## src/rtl/xcvr_link_pkg.sv

```systemverilog
// Shared types for the 10GBASE-R link recovery supervisor.
// The state encoding doubles as the link_state status register map.
package xcvr_link_pkg;

    localparam int RETRY_W = 4;
    localparam int STATE_W = 3;

    typedef enum logic [STATE_W-1:0] {
        ST_RST_ASSERT = 3'd0,
        ST_WAIT_READY = 3'd1,
        ST_WAIT_LOCK  = 3'd2,
        ST_LINK_UP    = 3'd3,
        ST_FAULT      = 3'd4
    } link_state_e;

    localparam logic [RETRY_W-1:0] RETRY_SAT = '1;

endpackage

```

## src/rtl/xcvr_bit_sync.sv

```systemverilog
// Two-flop synchroniser, asynchronously cleared to 0.
module xcvr_bit_sync (
    input  logic clk_i,
    input  logic rst_ni,
    input  logic d_i,
    output logic q_o
);

    logic meta_q;
    logic sync_q;

    always_ff @(posedge clk_i or negedge rst_ni) begin
        if (!rst_ni) begin
            meta_q <= 1'b0;
            sync_q <= 1'b0;
        end else begin
            meta_q <= d_i;
            sync_q <= meta_q;
        end
    end

    assign q_o = sync_q;

endmodule

```

## src/rtl/xcvr_link_recovery.sv

```systemverilog
// Link supervisor: sequences transceiver resets, qualifies block lock and
// declares link up; retries on timeout or lock loss, parks in FAULT after budget.
module xcvr_link_recovery
    import xcvr_link_pkg::*;
#(
    parameter int RESET_PULSE_CYCLES   = 16,
    parameter int READY_TIMEOUT_CYCLES = 1000000,
    parameter int LOCK_TIMEOUT_CYCLES  = 1000000,
    parameter int LOCK_STABLE_CYCLES   = 64,
    parameter int LOSS_FILTER_CYCLES   = 8,
    parameter int MAX_RETRIES          = 7,
    parameter int CNT_W                = 24
) (
    input  logic               clock,
    input  logic               reset_n,
    input  logic               force_reset,
    input  logic               tx_ready,
    input  logic               rx_ready,
    input  logic               rx_block_lock,
    output logic               xcvr_reset,
    output logic               mac_reset_n,
    output logic               link_up,
    output logic               fault,
    output logic [RETRY_W-1:0] retry_count,
    output logic [STATE_W-1:0] link_state
);

    localparam logic [CNT_W-1:0] PULSE_LAST = CNT_W'(RESET_PULSE_CYCLES - 1);
    localparam logic [CNT_W-1:0] READY_LAST = CNT_W'(READY_TIMEOUT_CYCLES - 1);
    localparam logic [CNT_W-1:0] LOCK_LAST  = CNT_W'(LOCK_TIMEOUT_CYCLES - 1);
    localparam logic [CNT_W-1:0] STABLE_N   = CNT_W'(LOCK_STABLE_CYCLES);
    localparam logic [CNT_W-1:0] LOSS_N     = CNT_W'(LOSS_FILTER_CYCLES);

    logic rst_n_s;
    logic lock_s;

    // Reset assertion is immediate; release is aligned to clock.
    xcvr_bit_sync u_rst_sync (
        .clk_i  (clock),
        .rst_ni (reset_n),
        .d_i    (1'b1),
        .q_o    (rst_n_s)
    );

    xcvr_bit_sync u_lock_sync (
        .clk_i  (clock),
        .rst_ni (reset_n),
        .d_i    (rx_block_lock),
        .q_o    (lock_s)
    );

    link_state_e        state_q, state_d;
    logic [CNT_W-1:0]   timer_q, timer_d;
    logic [CNT_W-1:0]   stable_q, stable_d;
    logic [CNT_W-1:0]   loss_q, loss_d;
    logic [RETRY_W-1:0] retry_q, retry_d, retry_inc;
    logic               xcvr_reset_q, link_up_q, fault_q;
    logic               ready, fail, budget_spent;

    assign ready        = tx_ready & rx_ready;
    assign retry_inc    = (retry_q == RETRY_SAT) ? retry_q : retry_q + 1'b1;
    assign budget_spent = (MAX_RETRIES != 0) && (int'(retry_inc) >= MAX_RETRIES);

    always_comb begin
        state_d  = state_q;
        timer_d  = timer_q + 1'b1;
        stable_d = '0;
        loss_d   = '0;
        retry_d  = retry_q;
        fail     = 1'b0;
        unique case (state_q)
            ST_RST_ASSERT: begin
                if (timer_q == PULSE_LAST) begin
                    state_d = ST_WAIT_READY;
                    timer_d = '0;
                end
            end
            ST_WAIT_READY: begin
                if (ready) begin
                    state_d = ST_WAIT_LOCK;
                    timer_d = '0;
                end else if (timer_q == READY_LAST) begin
                    fail = 1'b1;
                end
            end
            ST_WAIT_LOCK: begin
                // Stable completion is checked ahead of the timeout so it wins a tie.
                if (!ready) begin
                    fail = 1'b1;
                end else if (stable_q == STABLE_N) begin
                    state_d = ST_LINK_UP;
                    timer_d = '0;
                    retry_d = '0;
                end else if (timer_q == LOCK_LAST) begin
                    fail = 1'b1;
                end else begin
                    stable_d = lock_s ? stable_q + 1'b1 : '0;
                end
            end
            ST_LINK_UP: begin
                timer_d = '0;
                if (!ready || loss_q == LOSS_N) begin
                    fail = 1'b1;
                end else begin
                    loss_d = lock_s ? '0 : loss_q + 1'b1;
                end
            end
            ST_FAULT: begin
                timer_d = '0;
            end
            default: begin
                state_d = ST_RST_ASSERT;
                timer_d = '0;
            end
        endcase

        if (fail) begin
            retry_d = retry_inc;
            timer_d = '0;
            state_d = budget_spent ? ST_FAULT : ST_RST_ASSERT;
        end

        if (force_reset) begin
            state_d  = ST_RST_ASSERT;
            timer_d  = '0;
            stable_d = '0;
            loss_d   = '0;
            retry_d  = '0;
        end
    end

    always_ff @(posedge clock or negedge rst_n_s) begin
        if (!rst_n_s) begin
            state_q      <= ST_RST_ASSERT;
            timer_q      <= '0;
            stable_q     <= '0;
            loss_q       <= '0;
            retry_q      <= '0;
            xcvr_reset_q <= 1'b1;
            link_up_q    <= 1'b0;
            fault_q      <= 1'b0;
        end else begin
            state_q      <= state_d;
            timer_q      <= timer_d;
            stable_q     <= stable_d;
            loss_q       <= loss_d;
            retry_q      <= retry_d;
            xcvr_reset_q <= (state_d == ST_RST_ASSERT) || (state_d == ST_FAULT);
            link_up_q    <= (state_d == ST_LINK_UP);
            fault_q      <= (state_d == ST_FAULT);
        end
    end

    assign xcvr_reset  = xcvr_reset_q;
    assign mac_reset_n = link_up_q;
    assign link_up     = link_up_q;
    assign fault       = fault_q;
    assign retry_count = retry_q;
    assign link_state  = state_q;

endmodule

```

## config.mk

```make
export PLATFORM = ihp-sg13g2
export DESIGN_NAME = xcvr_link_recovery
export DESIGN_NICKNAME = d
export VERILOG_FILES = /design/src/rtl/xcvr_link_pkg.sv /design/src/rtl/xcvr_bit_sync.sv /design/src/rtl/xcvr_link_recovery.sv
export SDC_FILE = /design/constraint.sdc
export NUM_CORES = 1
export LEC_CHECK = 0
export BUFFER_PORTS_ARGS = -buffer_cell sg13g2_buf_1
export CORE_ASPECT_RATIO = 1.4
export CORE_MARGIN = 24
export CORE_UTILIZATION = 50
export CTS_BUF_LIST = sg13g2_buf_8 sg13g2_buf_16
export DETAILED_ROUTE_END_ITERATION = 10
export PLACE_DENSITY = 0.67
export SLEW_MARGIN = 5
export SYNTH_ARGS = -nofsm -noshare
export SYNTH_HDL_FRONTEND = slang
export SYNTH_SLANG_ARGS = --single-unit
```

## constraint.sdc

```tcl
create_clock -name clock -period 2.8 [get_ports clock]
set_input_delay 0.14 -clock clock [delete_from_list [all_inputs] [get_ports clock]]
set_output_delay 0.14 -clock clock [all_outputs]
set_load 0.1 [all_outputs]
```

==> results of run 1 <==
state kept, by name, summed over array words and instances (netlist names):
register	flops
u_lock_sync.q_o	1
timer_q	24
link_state	2
u_rst_sync.meta_q	1
u_rst_sync.q_o	1
loss_q	24
link_up	1
u_lock_sync.meta_q	1
retry_count	4
stable_q	24
xcvr_reset	1
fault	1
power by group:
part	total (uW)	internal, uW	switching (uW)
clock	1250	866	383
sequential	1650	1650	3.45
combinational	33.0	8.93	24.0
logic make-up (layout without fill, tap and decap cells):
logic type	count (synthesis)	after routing	synth area share
buf+inv	40	78	0.0438
mux	2	2	0.00461
compound gates	25	25	0.0334
simple gates	227	227	0.267
xor+xnor	66	66	0.122
other cells	1	1	0.000922
flops	85	85	0.529
worst max-delay path: stages (launching register included):
cell and delay [ns]:
dfrbpq_1 0.24, nand4_1 0.36, nor3_2 0.28, and4_1 0.23
nand4_1 0.21, or3_1 0.19, a21oi_2 0.07
worst max path at each step:
stage | endpoint | slack [ns] | cells past startpoint
3_5_place_dp | stable_q[23]$_DFF_PN0_ | 1.13 | 6
5_1_grt | stable_q[23]$_DFF_PN0_ | 0.98 | 6
6_report | stable_q[23]$_DFF_PN0_ | 1.09 | 6
3_3_place_gp | timer_q[14]$_DFF_PN0_ | 1.18 | 7
2_1_floorplan | fault$_DFF_PN0_ | 1.05 | 0
4_1_cts | stable_q[23]$_DFF_PN0_ | 1.10 | 6
routing by layer:
metal | track usage | up-vias | wire length [um]
Metal1 | - | 1651 | -
Metal2 | 0.160 | 1426 | 7250
Metal3 | 0.0748 | 58 | 4380
Metal4 | 0.000596 | 0 | 223
Metal5 | 0 | - | 0
synth_stat cells (all sizes together) (2+ instances only):
library cell	number	share of area
dfrbpq	85	0.53
nor2	76	0.070
xor2	44	0.081
buf	30	0.037
nand2	26	0.024
nand3	26	0.030
xnor2	22	0.041
nand4	21	0.029
nor4	21	0.032
and4	11	0.020
nor3	11	0.016
and2	10	0.012
inv	10	0.0069
o21ai	10	0.012
a21oi	9	0.012
nor2b	7	0.0081
or2	5	0.0058
a21o	4	0.0065
and3	4	0.0065
nand2b	3	0.0035
a221oi	2	0.0037
mux2	2	0.0046
nand3b	2	0.0032
or3	2	0.0032
or4	2	0.0037
per-stage QoR:
| stage | cell area (sq um) | hold WS (ns) | setup slack (ns) | cells |
|---|---|---|---|---|
| finish | 8690 | 0.0843 | 1.09 | 484 |
| global route | 8690 | 0.0845 | 0.979 | 484 |
| CTS | 8690 | 0.0781 | 1.10 | 484 |
| detailed placement | 7870 | 0.184 | 1.13 | 455 |
| global placement | 7870 | 0.184 | 1.18 | 455 |
| floorplan | 7870 | 0.172 | 1.05 | 446 |
layout make-up:
| class | count | share of cell area |
|---|---|---|
| multi-input combinational | 320 | 0.386 |
| timing repair buffer | 40 | 0.0344 |
| inverter | 10 | 0.00626 |
| tie | 1 | 0.000835 |
| sequential | 85 | 0.479 |
| clock buffer | 17 | 0.0862 |
| clock inverter | 11 | 0.00689 |
==> impl_metrics.env, run 1 <==
export IMPL_tns_ns=0
export IMPL_relSlewSlack=0.825
export IMPL_hold_buffers=1
export IMPL_num_nets_final=481
export IMPL_mostFrequentLayoutCell="dfrbpq_1"
export IMPL_final_cell_mix="dfrbpq_1, nor2_1, xor2_1, buf_1"
export IMPL_drive_gt1_frac=0.0517
export IMPL_grt_pass1_vias=3201
export IMPL_syn_nets=452
export IMPL_place_congestion=0.486
export IMPL_cts_resized=0
export IMPL_critPathMaxFanout=6
export IMPL_antenna_left=0
export IMPL_synth_flop_cell="dfrbpq_1"
export IMPL_io_pins=17
export IMPL_setup_viol=0
export IMPL_cts_htree_levels=4
export IMPL_insertion_delay_ns=0.30
export IMPL_regArea_sq_um=4160
export IMPL_timing_rr_start="stable_q[0]$_DFF_PN0_"
export IMPL_finClkSkew_ns=0.00811
export IMPL_p_per_area_nw_per_um2=337
export IMPL_chipHeight_um=196
export IMPL_total_power_uw=2930
export IMPL_antennaDiodeCount=0
export IMPL_critPathKind="reg2reg"
export IMPL_path_clk_slew_ns=0.03
export IMPL_synth_seq_cells=85
export IMPL_start_util=0.519
export IMPL_die_w_um=154
export IMPL_fmax_mhz=585
export IMPL_ys_warnings_count=1
export IMPL_r2r_cells=6
export IMPL_antenna_found_initial=0
export IMPL_violations="max-fanout violations"
export IMPL_grt_max_degree=17
export IMPL_core_area_sq_um=15200
export IMPL_num_vias=3135
export IMPL_cp_end_kind="flop"
export IMPL_multiInputGateArea_sq_um=3360
export IMPL_cp_required_ns=2.97
export IMPL_postCtsSetupRepairBufs=0
export IMPL_cts_buffer_depth=2
export IMPL_drc=0
export IMPL_cp_arrival_ns=1.88
export IMPL_routed_wl_um=11900
export IMPL_cts_made_buffers=17
export IMPL_utilization=0.573
export IMPL_drt_initial_drc_count=222
export IMPL_synthCells=446
export IMPL_vias_per_cell=6.48
export IMPL_r2r_setup_slack_ns=1.09
export IMPL_root_buffer="buf_8"
export IMPL_rsz0062_at_grt="false"
export IMPL_die_area_sq_um=30300
export IMPL_port_buffers=16
export IMPL_hp_class="in2async"
export IMPL_netlist_area_sq_um=7870
export IMPL_dr_pass1_iters=4
export IMPL_drv_slew=0
export IMPL_startpoint="stable_q[0]$_DFF_PN0_"
export IMPL_num_tap_cells=0
export IMPL_cts_tree="done"
export IMPL_wl_per_cell_um=24.5
export IMPL_fin_crit_ns=1.71
export IMPL_track_usage=0.0565
export IMPL_fanout_violations=1
export IMPL_ir_drop_uv=3570
export IMPL_timing_final_crit_share=0.610
export IMPL_overflow=0
export IMPL_cts_sinks=85
export IMPL_avgSynthCellArea_sq_um=17.7
export IMPL_rows=38
export IMPL_grt_pass1_wl_um=19700
export IMPL_ys_seq_area_frac=0.529
export IMPL_finalHoldViolations=0
export IMPL_r2r_end="stable_q[23]$_DFF_PN0_"
export IMPL_p_leak_uw=0.448
export IMPL_yosysUniqueCellTypes=32
export IMPL_area_growth_pct=10.4
export IMPL_max_cap_violations=0
export IMPL_start_kind="flop"
export IMPL_status="finished with violations"
export IMPL_worst_pin_slew_ns=0.439
export IMPL_fillers=814
export IMPL_hpwl_um=8810
Power figures use the tool's default switching activity.
==> run 2: changes to the inputs <==
==> constraint.sdc (replaced) <==
create_clock -name clock -period 1.7 [get_ports clock]
set_input_delay 0.085 -clock clock [delete_from_list [all_inputs] [get_ports clock]]
set_output_delay 0.085 -clock clock [all_outputs]
set_load 0.1 [all_outputs]
==> run 2 against run 1 <==
  * Sequential share of layout area is 1.0 points lower
  * Wire length up 0.14%
  * Utilization increased by 1.2 points
  * First-iteration DRC count grew 4.5%
  * Combinational power grew 72%
  * Critical endpoint is now timer_q[2]$_DFF_PN0_
  * Flip-flop and latch count unchanged
  * Highest routed layer is now Metal5
  * Global-route usage up 0.13 points
  * Clock skew down 0.0037 ns
  * Clock power up 65%
  * Die area did not move
  * The flow still finishes with violations (max-fanout violations)
==> impl_metrics.env, run 2 (synthesis gave the netlist of run 1 again) <==
export IMPL_status="finished with violations"
export IMPL_violations="max-fanout violations"
export IMPL_fin_hold_ws_ns=0.0296
export IMPL_core_area_sq_um=15200
export IMPL_start_util=0.519
export IMPL_grt_pass1_vias=3223
export IMPL_antenna_found_initial=0
export IMPL_timing_rr_start="stable_q[21]$_DFF_PN0_"
export IMPL_die_w_um=154
export IMPL_combPwrFrac=0.012
export IMPL_p_per_area_nw_per_um2=545
export IMPL_worst_pin_slew_ns=0.440
export IMPL_max_cap_violations=0
export IMPL_setup_viol=0
export IMPL_cts_tree="done"
export IMPL_cts_htree_levels=4
export IMPL_p_int_uw=4160
export IMPL_hpwl_um=8920
export IMPL_reg_largest_list="loss_q x24, stable_q x24, timer_q x24"
export IMPL_cts_made_buffers=17
export IMPL_setup_slack_ns=0.170
export IMPL_utilization=0.586
export IMPL_timing_final_crit_share=0.900
export IMPL_place_congestion=0.485
export IMPL_grt_pass1_wl_um=20100
export IMPL_antennaDiodeCount=0
export IMPL_fin_crit_ns=1.53
export IMPL_cp_required_ns=1.87
export IMPL_start_kind="flop"
export IMPL_cts_sinks=85
export IMPL_relSlewSlack=0.824
export IMPL_final_cell_count_no_fill=504
export IMPL_num_nets_final=497
export IMPL_drive_gt1_frac=0.0635
export IMPL_rows=38
export IMPL_critPathKind="reg2reg"
export IMPL_drc=0
export IMPL_chipHeight_um=196
export IMPL_area_growth_pct=12.8
export IMPL_tns_ns=0
export IMPL_insertion_delay_ns=0.29
export IMPL_final_cell_mix="dfrbpq_1, nor2_1, buf_1, xor2_1"
export IMPL_r2r_end="timer_q[2]$_DFF_PN0_"
export IMPL_num_vias=3238
export IMPL_grt_max_degree=17
export IMPL_ir_drop_uv=6470
export IMPL_finalHoldViolations=0
export IMPL_dp_cells=468
export IMPL_vias_per_cell=6.42
export IMPL_drv_slew=0
export IMPL_drt_initial_drc_count=232
export IMPL_finClkSkew_ns=0.00437
export IMPL_fmax_mhz=654
export IMPL_swShare=0.139
export IMPL_hp_class="in2async"
export IMPL_track_usage=0.0578
export IMPL_pre_cts_slack_ns=0.0420
export IMPL_path_clk_slew_ns=0.03
export IMPL_dr_pass1_iters=4
export IMPL_fanout_violations=1
export IMPL_io_pins=17
export IMPL_r2r_setup_slack_ns=0.17
export IMPL_cp_arrival_ns=1.70
export IMPL_cts_buffer_depth=2
export IMPL_clockPowerShare=0.426
export IMPL_routed_wl_um=11900
export IMPL_wl_per_cell_um=23.6
export IMPL_port_buffers=16
export IMPL_r2r_cells=9
export IMPL_overflow=0
export IMPL_root_buffer="buf_8"
export IMPL_die_area_sq_um=30300
export IMPL_cp_end_kind="flop"
export IMPL_power_switching_uw=673
export IMPL_antenna_left=0
export IMPL_num_tap_cells=0
export IMPL_mostFrequentLayoutCell="dfrbpq_1"
export IMPL_p_leak_uw=0.442
export IMPL_power_share_sequential=0.562
export IMPL_critPathMaxFanout=8
[run 2: worst max path at each step]
stage / to / cells after the start / from / slack (ns)
2_1_floorplan: timer_q[10]$_DFF_PN0_ / 8 / link_state[1]$_DFF_PN0_ / 0.25
3_3_place_gp: timer_q[2]$_DFF_PN0_ / 7 / stable_q[5]$_DFF_PN0_ / 0.06
3_5_place_dp: timer_q[13]$_DFF_PN0_ / 7 / stable_q[5]$_DFF_PN0_ / 0.04
4_1_cts: timer_q[13]$_DFF_PN0_ / 7 / stable_q[17]$_DFF_PN0_ / 0.02
5_1_grt: timer_q[11]$_DFF_PN0_ / 9 / stable_q[21]$_DFF_PN0_ / -0.02
6_report: timer_q[2]$_DFF_PN0_ / 9 / stable_q[21]$_DFF_PN0_ / 0.17
[run 2: repair_timing]
item / CTS / global route
setup buffers: 0 / 3
gates resized for setup: 0 / 3
endpoints found under the setup margin: 0 / 20
endpoints found under the hold margin: 1 / 0
hold buffers: 1 / 0
[run 2: per-layer routing]
layer | vias to the layer above | wire length [um] | GRT usage
Metal1 | 1694 | - | -
Metal2 | 1460 | 6960 | 0.164
Metal3 | 82 | 4420 | 0.0762
Metal4 | 2 | 493 | 0.000894
Metal5 | - | 3 | 0
[run 2: power by group through the flow]
stage | sequential (uW) | clock (uW) | combinational, uW
2_1_floorplan | 2760 | 0 | 22.4
3_3_place_gp | 2740 | 0 | 52.7
3_5_place_dp | 2750 | 0 | 54.3
4_1_cts | 2720 | 2100 | 56.1
5_1_grt | 2720 | 2190 | 64.6
6_report | 2720 | 2060 | 56.6
[run 2: cell type report]
| type | count | area, sq um |
|---|---|---|
| fillers | 794 | 6290 |
| clock buffers | 17 | 749 |
| clock inverters | 15 | 81.6 |
| multi-input cells | 320 | 3390 |
| tie cells | 1 | 7.26 |
| repair buffers | 56 | 432 |
| flip-flops and latches | 85 | 4170 |
| inverters | 10 | 54.4 |
[run 2: critical path, stage by stage (launching register included)]
cell and delay (ns):
dfrbpq_1 0.19, nor4_1 0.22, nand4_1 0.14, buf_2 0.12, o21ai_1 0.12, a21oi_2 0.11, or4_1 0.18, buf_4 0.10
buf_1 0.14, nor2_1 0.08
[run 2: through the flow]
stage / cell area [sq um] / power [uW]
after global placement: 7970 / 2800
after floorplan: 7880 / 2780
after global routing: 8880 / 4970
final: 8880 / 4840
after CTS: 8820 / 4880
after detailed placement: 7970 / 2800
==> run 3: changes to the inputs <==
--- a/config.mk
+++ b/config.mk
@@ -5,13 +5,13 @@
 export SDC_FILE = /design/constraint.sdc
 export NUM_CORES = 1
 export LEC_CHECK = 0
-export BUFFER_PORTS_ARGS = -buffer_cell sg13g2_buf_1
+export BUFFER_PORTS_ARGS = -buffer_cell sg13g2_buf_2
 export CORE_ASPECT_RATIO = 1.4
 export CORE_MARGIN = 24
-export CORE_UTILIZATION = 50
+export CORE_UTILIZATION = 61
 export CTS_BUF_LIST = sg13g2_buf_8 sg13g2_buf_16
 export DETAILED_ROUTE_END_ITERATION = 10
-export PLACE_DENSITY = 0.67
+export PLACE_DENSITY = 0.8
 export SLEW_MARGIN = 5
 export SYNTH_ARGS = -nofsm -noshare
 export SYNTH_HDL_FRONTEND = slang
==> run 3 against run 2 <==
  * The run still ends with max-fanout violations unresolved
  * Via count shrank 1.2%
  * Combinational power grew 3%
  * Sequential power is essentially flat
  * Final cell count shrank 1.6%
  * Critical path type unchanged
  * Clock skew grew 0.0050 ns
  * Power shrank 0.33%
  * First-iteration DRC count shrank 22%
  * Cell area shrank 0.27%
  * Utilization grew 13 points
  * Largest power group unchanged
==> impl_metrics.env, run 3 (synthesis gave the netlist of run 1 again) <==
export IMPL_crit_slowest_cell="or4_1"
export IMPL_io_pins=17
export IMPL_regArea_sq_um=4170
export IMPL_mostFrequentLayoutCell="dfrbpq_1"
export IMPL_drive_gt1_frac=0.0968
export IMPL_power_switching_uw=663
export IMPL_port_buffers=16
export IMPL_drt_initial_drc_count=180
export IMPL_ir_drop_uv=6130
export IMPL_vias_per_cell=6.45
export IMPL_drc=0
export IMPL_r2r_cells=7
export IMPL_status="finished with violations"
export IMPL_grt_pass1_wl_um=19800
export IMPL_root_buffer="buf_8"
export IMPL_cts_made_buffers=17
export IMPL_die_area_sq_um=26300
export IMPL_r2r_end="timer_q[10]$_DFF_PN0_"
export IMPL_violations="max-fanout violations"
export IMPL_fin_crit_ns=1.61
export IMPL_fanout_violations=1
export IMPL_grt_max_degree=17
export IMPL_area_growth_pct=12.5
export IMPL_setup_viol=0
export IMPL_hp_class="in2reg"
export IMPL_start_util=0.638
export IMPL_hold_path_depth=3
export IMPL_wl_per_cell_um=24.3
export IMPL_worst_pin_slew_ns=0.376
export IMPL_fillers=536
export IMPL_cp_top_family="simple AND/OR/NAND/NOR gates"
export IMPL_place_congestion=0.481
export IMPL_swShare=0.137
export IMPL_die_w_um=144
export IMPL_multiInputGateArea_sq_um=3390
export IMPL_antennaDiodeCount=0
export IMPL_timing_rr_start="stable_q[13]$_DFF_PN0_"
export IMPL_p_leak_uw=0.272
export IMPL_setup_slack_ns=0.0935
export IMPL_critPathMaxFanout=8
export IMPL_num_vias=3200
export IMPL_finalHoldViolations=0
export IMPL_fin_hold_ws_ns=0.0716
export IMPL_relSlewSlack=0.850
export IMPL_chipHeight_um=182
export IMPL_p_per_area_nw_per_um2=544
export IMPL_combPwrFrac=0.012
export IMPL_start_kind="flop"
export IMPL_path_cells="nor4_1, nand3_1, o21ai_1, a21oi_2, or4_1, buf_1, nor2_1"
export IMPL_cp_required_ns=1.86
export IMPL_cp_end_kind="flop"
export IMPL_critPathKind="reg2reg"
export IMPL_num_nets_final=493
export IMPL_final_cell_mix="dfrbpq_1, nor2_1, xor2_1, buf_1"
export IMPL_pre_cts_slack_ns=0.0619
export IMPL_hold_start="force_reset"
export IMPL_max_cap_violations=0
export IMPL_cts_buffer_depth=2
export IMPL_path_clk_slew_ns=0.03
export IMPL_power_share_sequential=0.564
export IMPL_cts_sinks=85
export IMPL_overflow=0
export IMPL_total_power_uw=4820
export IMPL_timing_final_crit_share=0.945
export IMPL_num_tap_cells=0
export IMPL_finClkSkew_ns=0.00942
export IMPL_reg_largest_list="loss_q x24, stable_q x24, timer_q x24"
export IMPL_cp_buffers_inverters=1
export IMPL_p_int_uw=4160
export IMPL_routed_wl_um=12000
export IMPL_hpwl_um=8550
export IMPL_rows=34
export IMPL_core_area_sq_um=12300
export IMPL_cts_tree="done"
export IMPL_track_usage=0.0647
export IMPL_fmax_mhz=622
export IMPL_insertion_delay_ns=0.29
export IMPL_worstHoldEndpoint="fault$_DFF_PN0_"
export IMPL_antenna_found_initial=0
export IMPL_max_stage_delay_ns=0.27
export IMPL_drv_slew=0
export IMPL_dr_pass1_iters=4
export IMPL_cts_htree_levels=4
export IMPL_clockPowerShare=0.424
export IMPL_cp_arrival_ns=1.76
export IMPL_antenna_left=0
export IMPL_grt_pass1_vias=3158
export IMPL_r2r_setup_slack_ns=0.09
[run 3: cell count changes in the layout (fill, tap and decap cells not counted), sizes merged]
cell,before,now
buf,72,67
inv,25,21
dlygate4sd3,1,2
[run 3: through the flow]
| stage | std cells | setup TNS [ns] | utilization | cell area [sq um] |
|---|---|---|---|---|
| after floorplan | 446 | 0 | - | 7880 |
| after global placement | 460 | 0 | 0.643 | 7930 |
| after detailed placement | 460 | 0 | 0.643 | 7930 |
| after CTS | 490 | 0 | 0.711 | 8780 |
| after global routing | 496 | -0.0580 | 0.718 | 8860 |
| final | 496 | 0 | 0.718 | 8860 |
[run 3: how the worst max path moves through the flow]
stage,cells after the start,endpoint,start,slack [ns]
after floorplan,8,timer_q[10]$_DFF_PN0_,link_state[1]$_DFF_PN0_,0.25
after global placement,7,timer_q[1]$_DFF_PN0_,stable_q[5]$_DFF_PN0_,0.13
after detailed placement,7,timer_q[17]$_DFF_PN0_,stable_q[9]$_DFF_PN0_,0.06
after CTS,7,timer_q[10]$_DFF_PN0_,stable_q[9]$_DFF_PN0_,0.03
after global routing,8,timer_q[10]$_DFF_PN0_,stable_q[14]$_DFF_PN0_,-0.02
final,7,timer_q[10]$_DFF_PN0_,stable_q[13]$_DFF_PN0_,0.09
[run 3: cell type report]
cell class | instances | share of cell area
repair buffers | 52 | 0.0485
clock buffers | 17 | 0.0846
tie cells | 1 | 0.000819
flip-flops and latches | 85 | 0.470
inverters | 10 | 0.00615
clock inverters | 11 | 0.00676
multi-input cells | 320 | 0.383
[run 3: timing repair]
action | in CTS | in global routing
resized for setup | 0 | 4
setup buffers | 0 | 6
endpoints found under the setup margin | 0 | 20
hold buffers | 2 | 0
endpoints found under the hold margin | 5 | 0
[run 3: worst register-to-register path, stage delays in order, from the launching register on]
cell      delay (ns)
dfrbpq_1        0.22
nor4_1          0.25
nand3_1         0.20
o21ai_1         0.16
a21oi_2         0.12
or4_1           0.27
buf_1           0.17
nor2_1          0.09
[run 3: per-layer routing]
metal | up-vias | GRT usage | share of wire | wire [um]
Metal1 | 1678 | - | - | -
Metal2 | 1429 | 0.183 | 0.57 | 6900
Metal3 | 93 | 0.0863 | 0.37 | 4440
Metal4 | 0 | 0.00207 | 0.057 | 685
Metal5 | - | 0 | 0 | 0
[run 3: power groups by stage]
| stage | registers, uW | logic (uW) | clock network (uW) |
|---|---|---|---|
| after floorplan | 2760 | 22.4 | 0 |
| after global placement | 2740 | 52.2 | 0 |
| after detailed placement | 2740 | 54.3 | 0 |
| after CTS | 2720 | 57.6 | 2070 |
| after global routing | 2720 | 65.3 | 2150 |
| final | 2720 | 58.1 | 2040 |
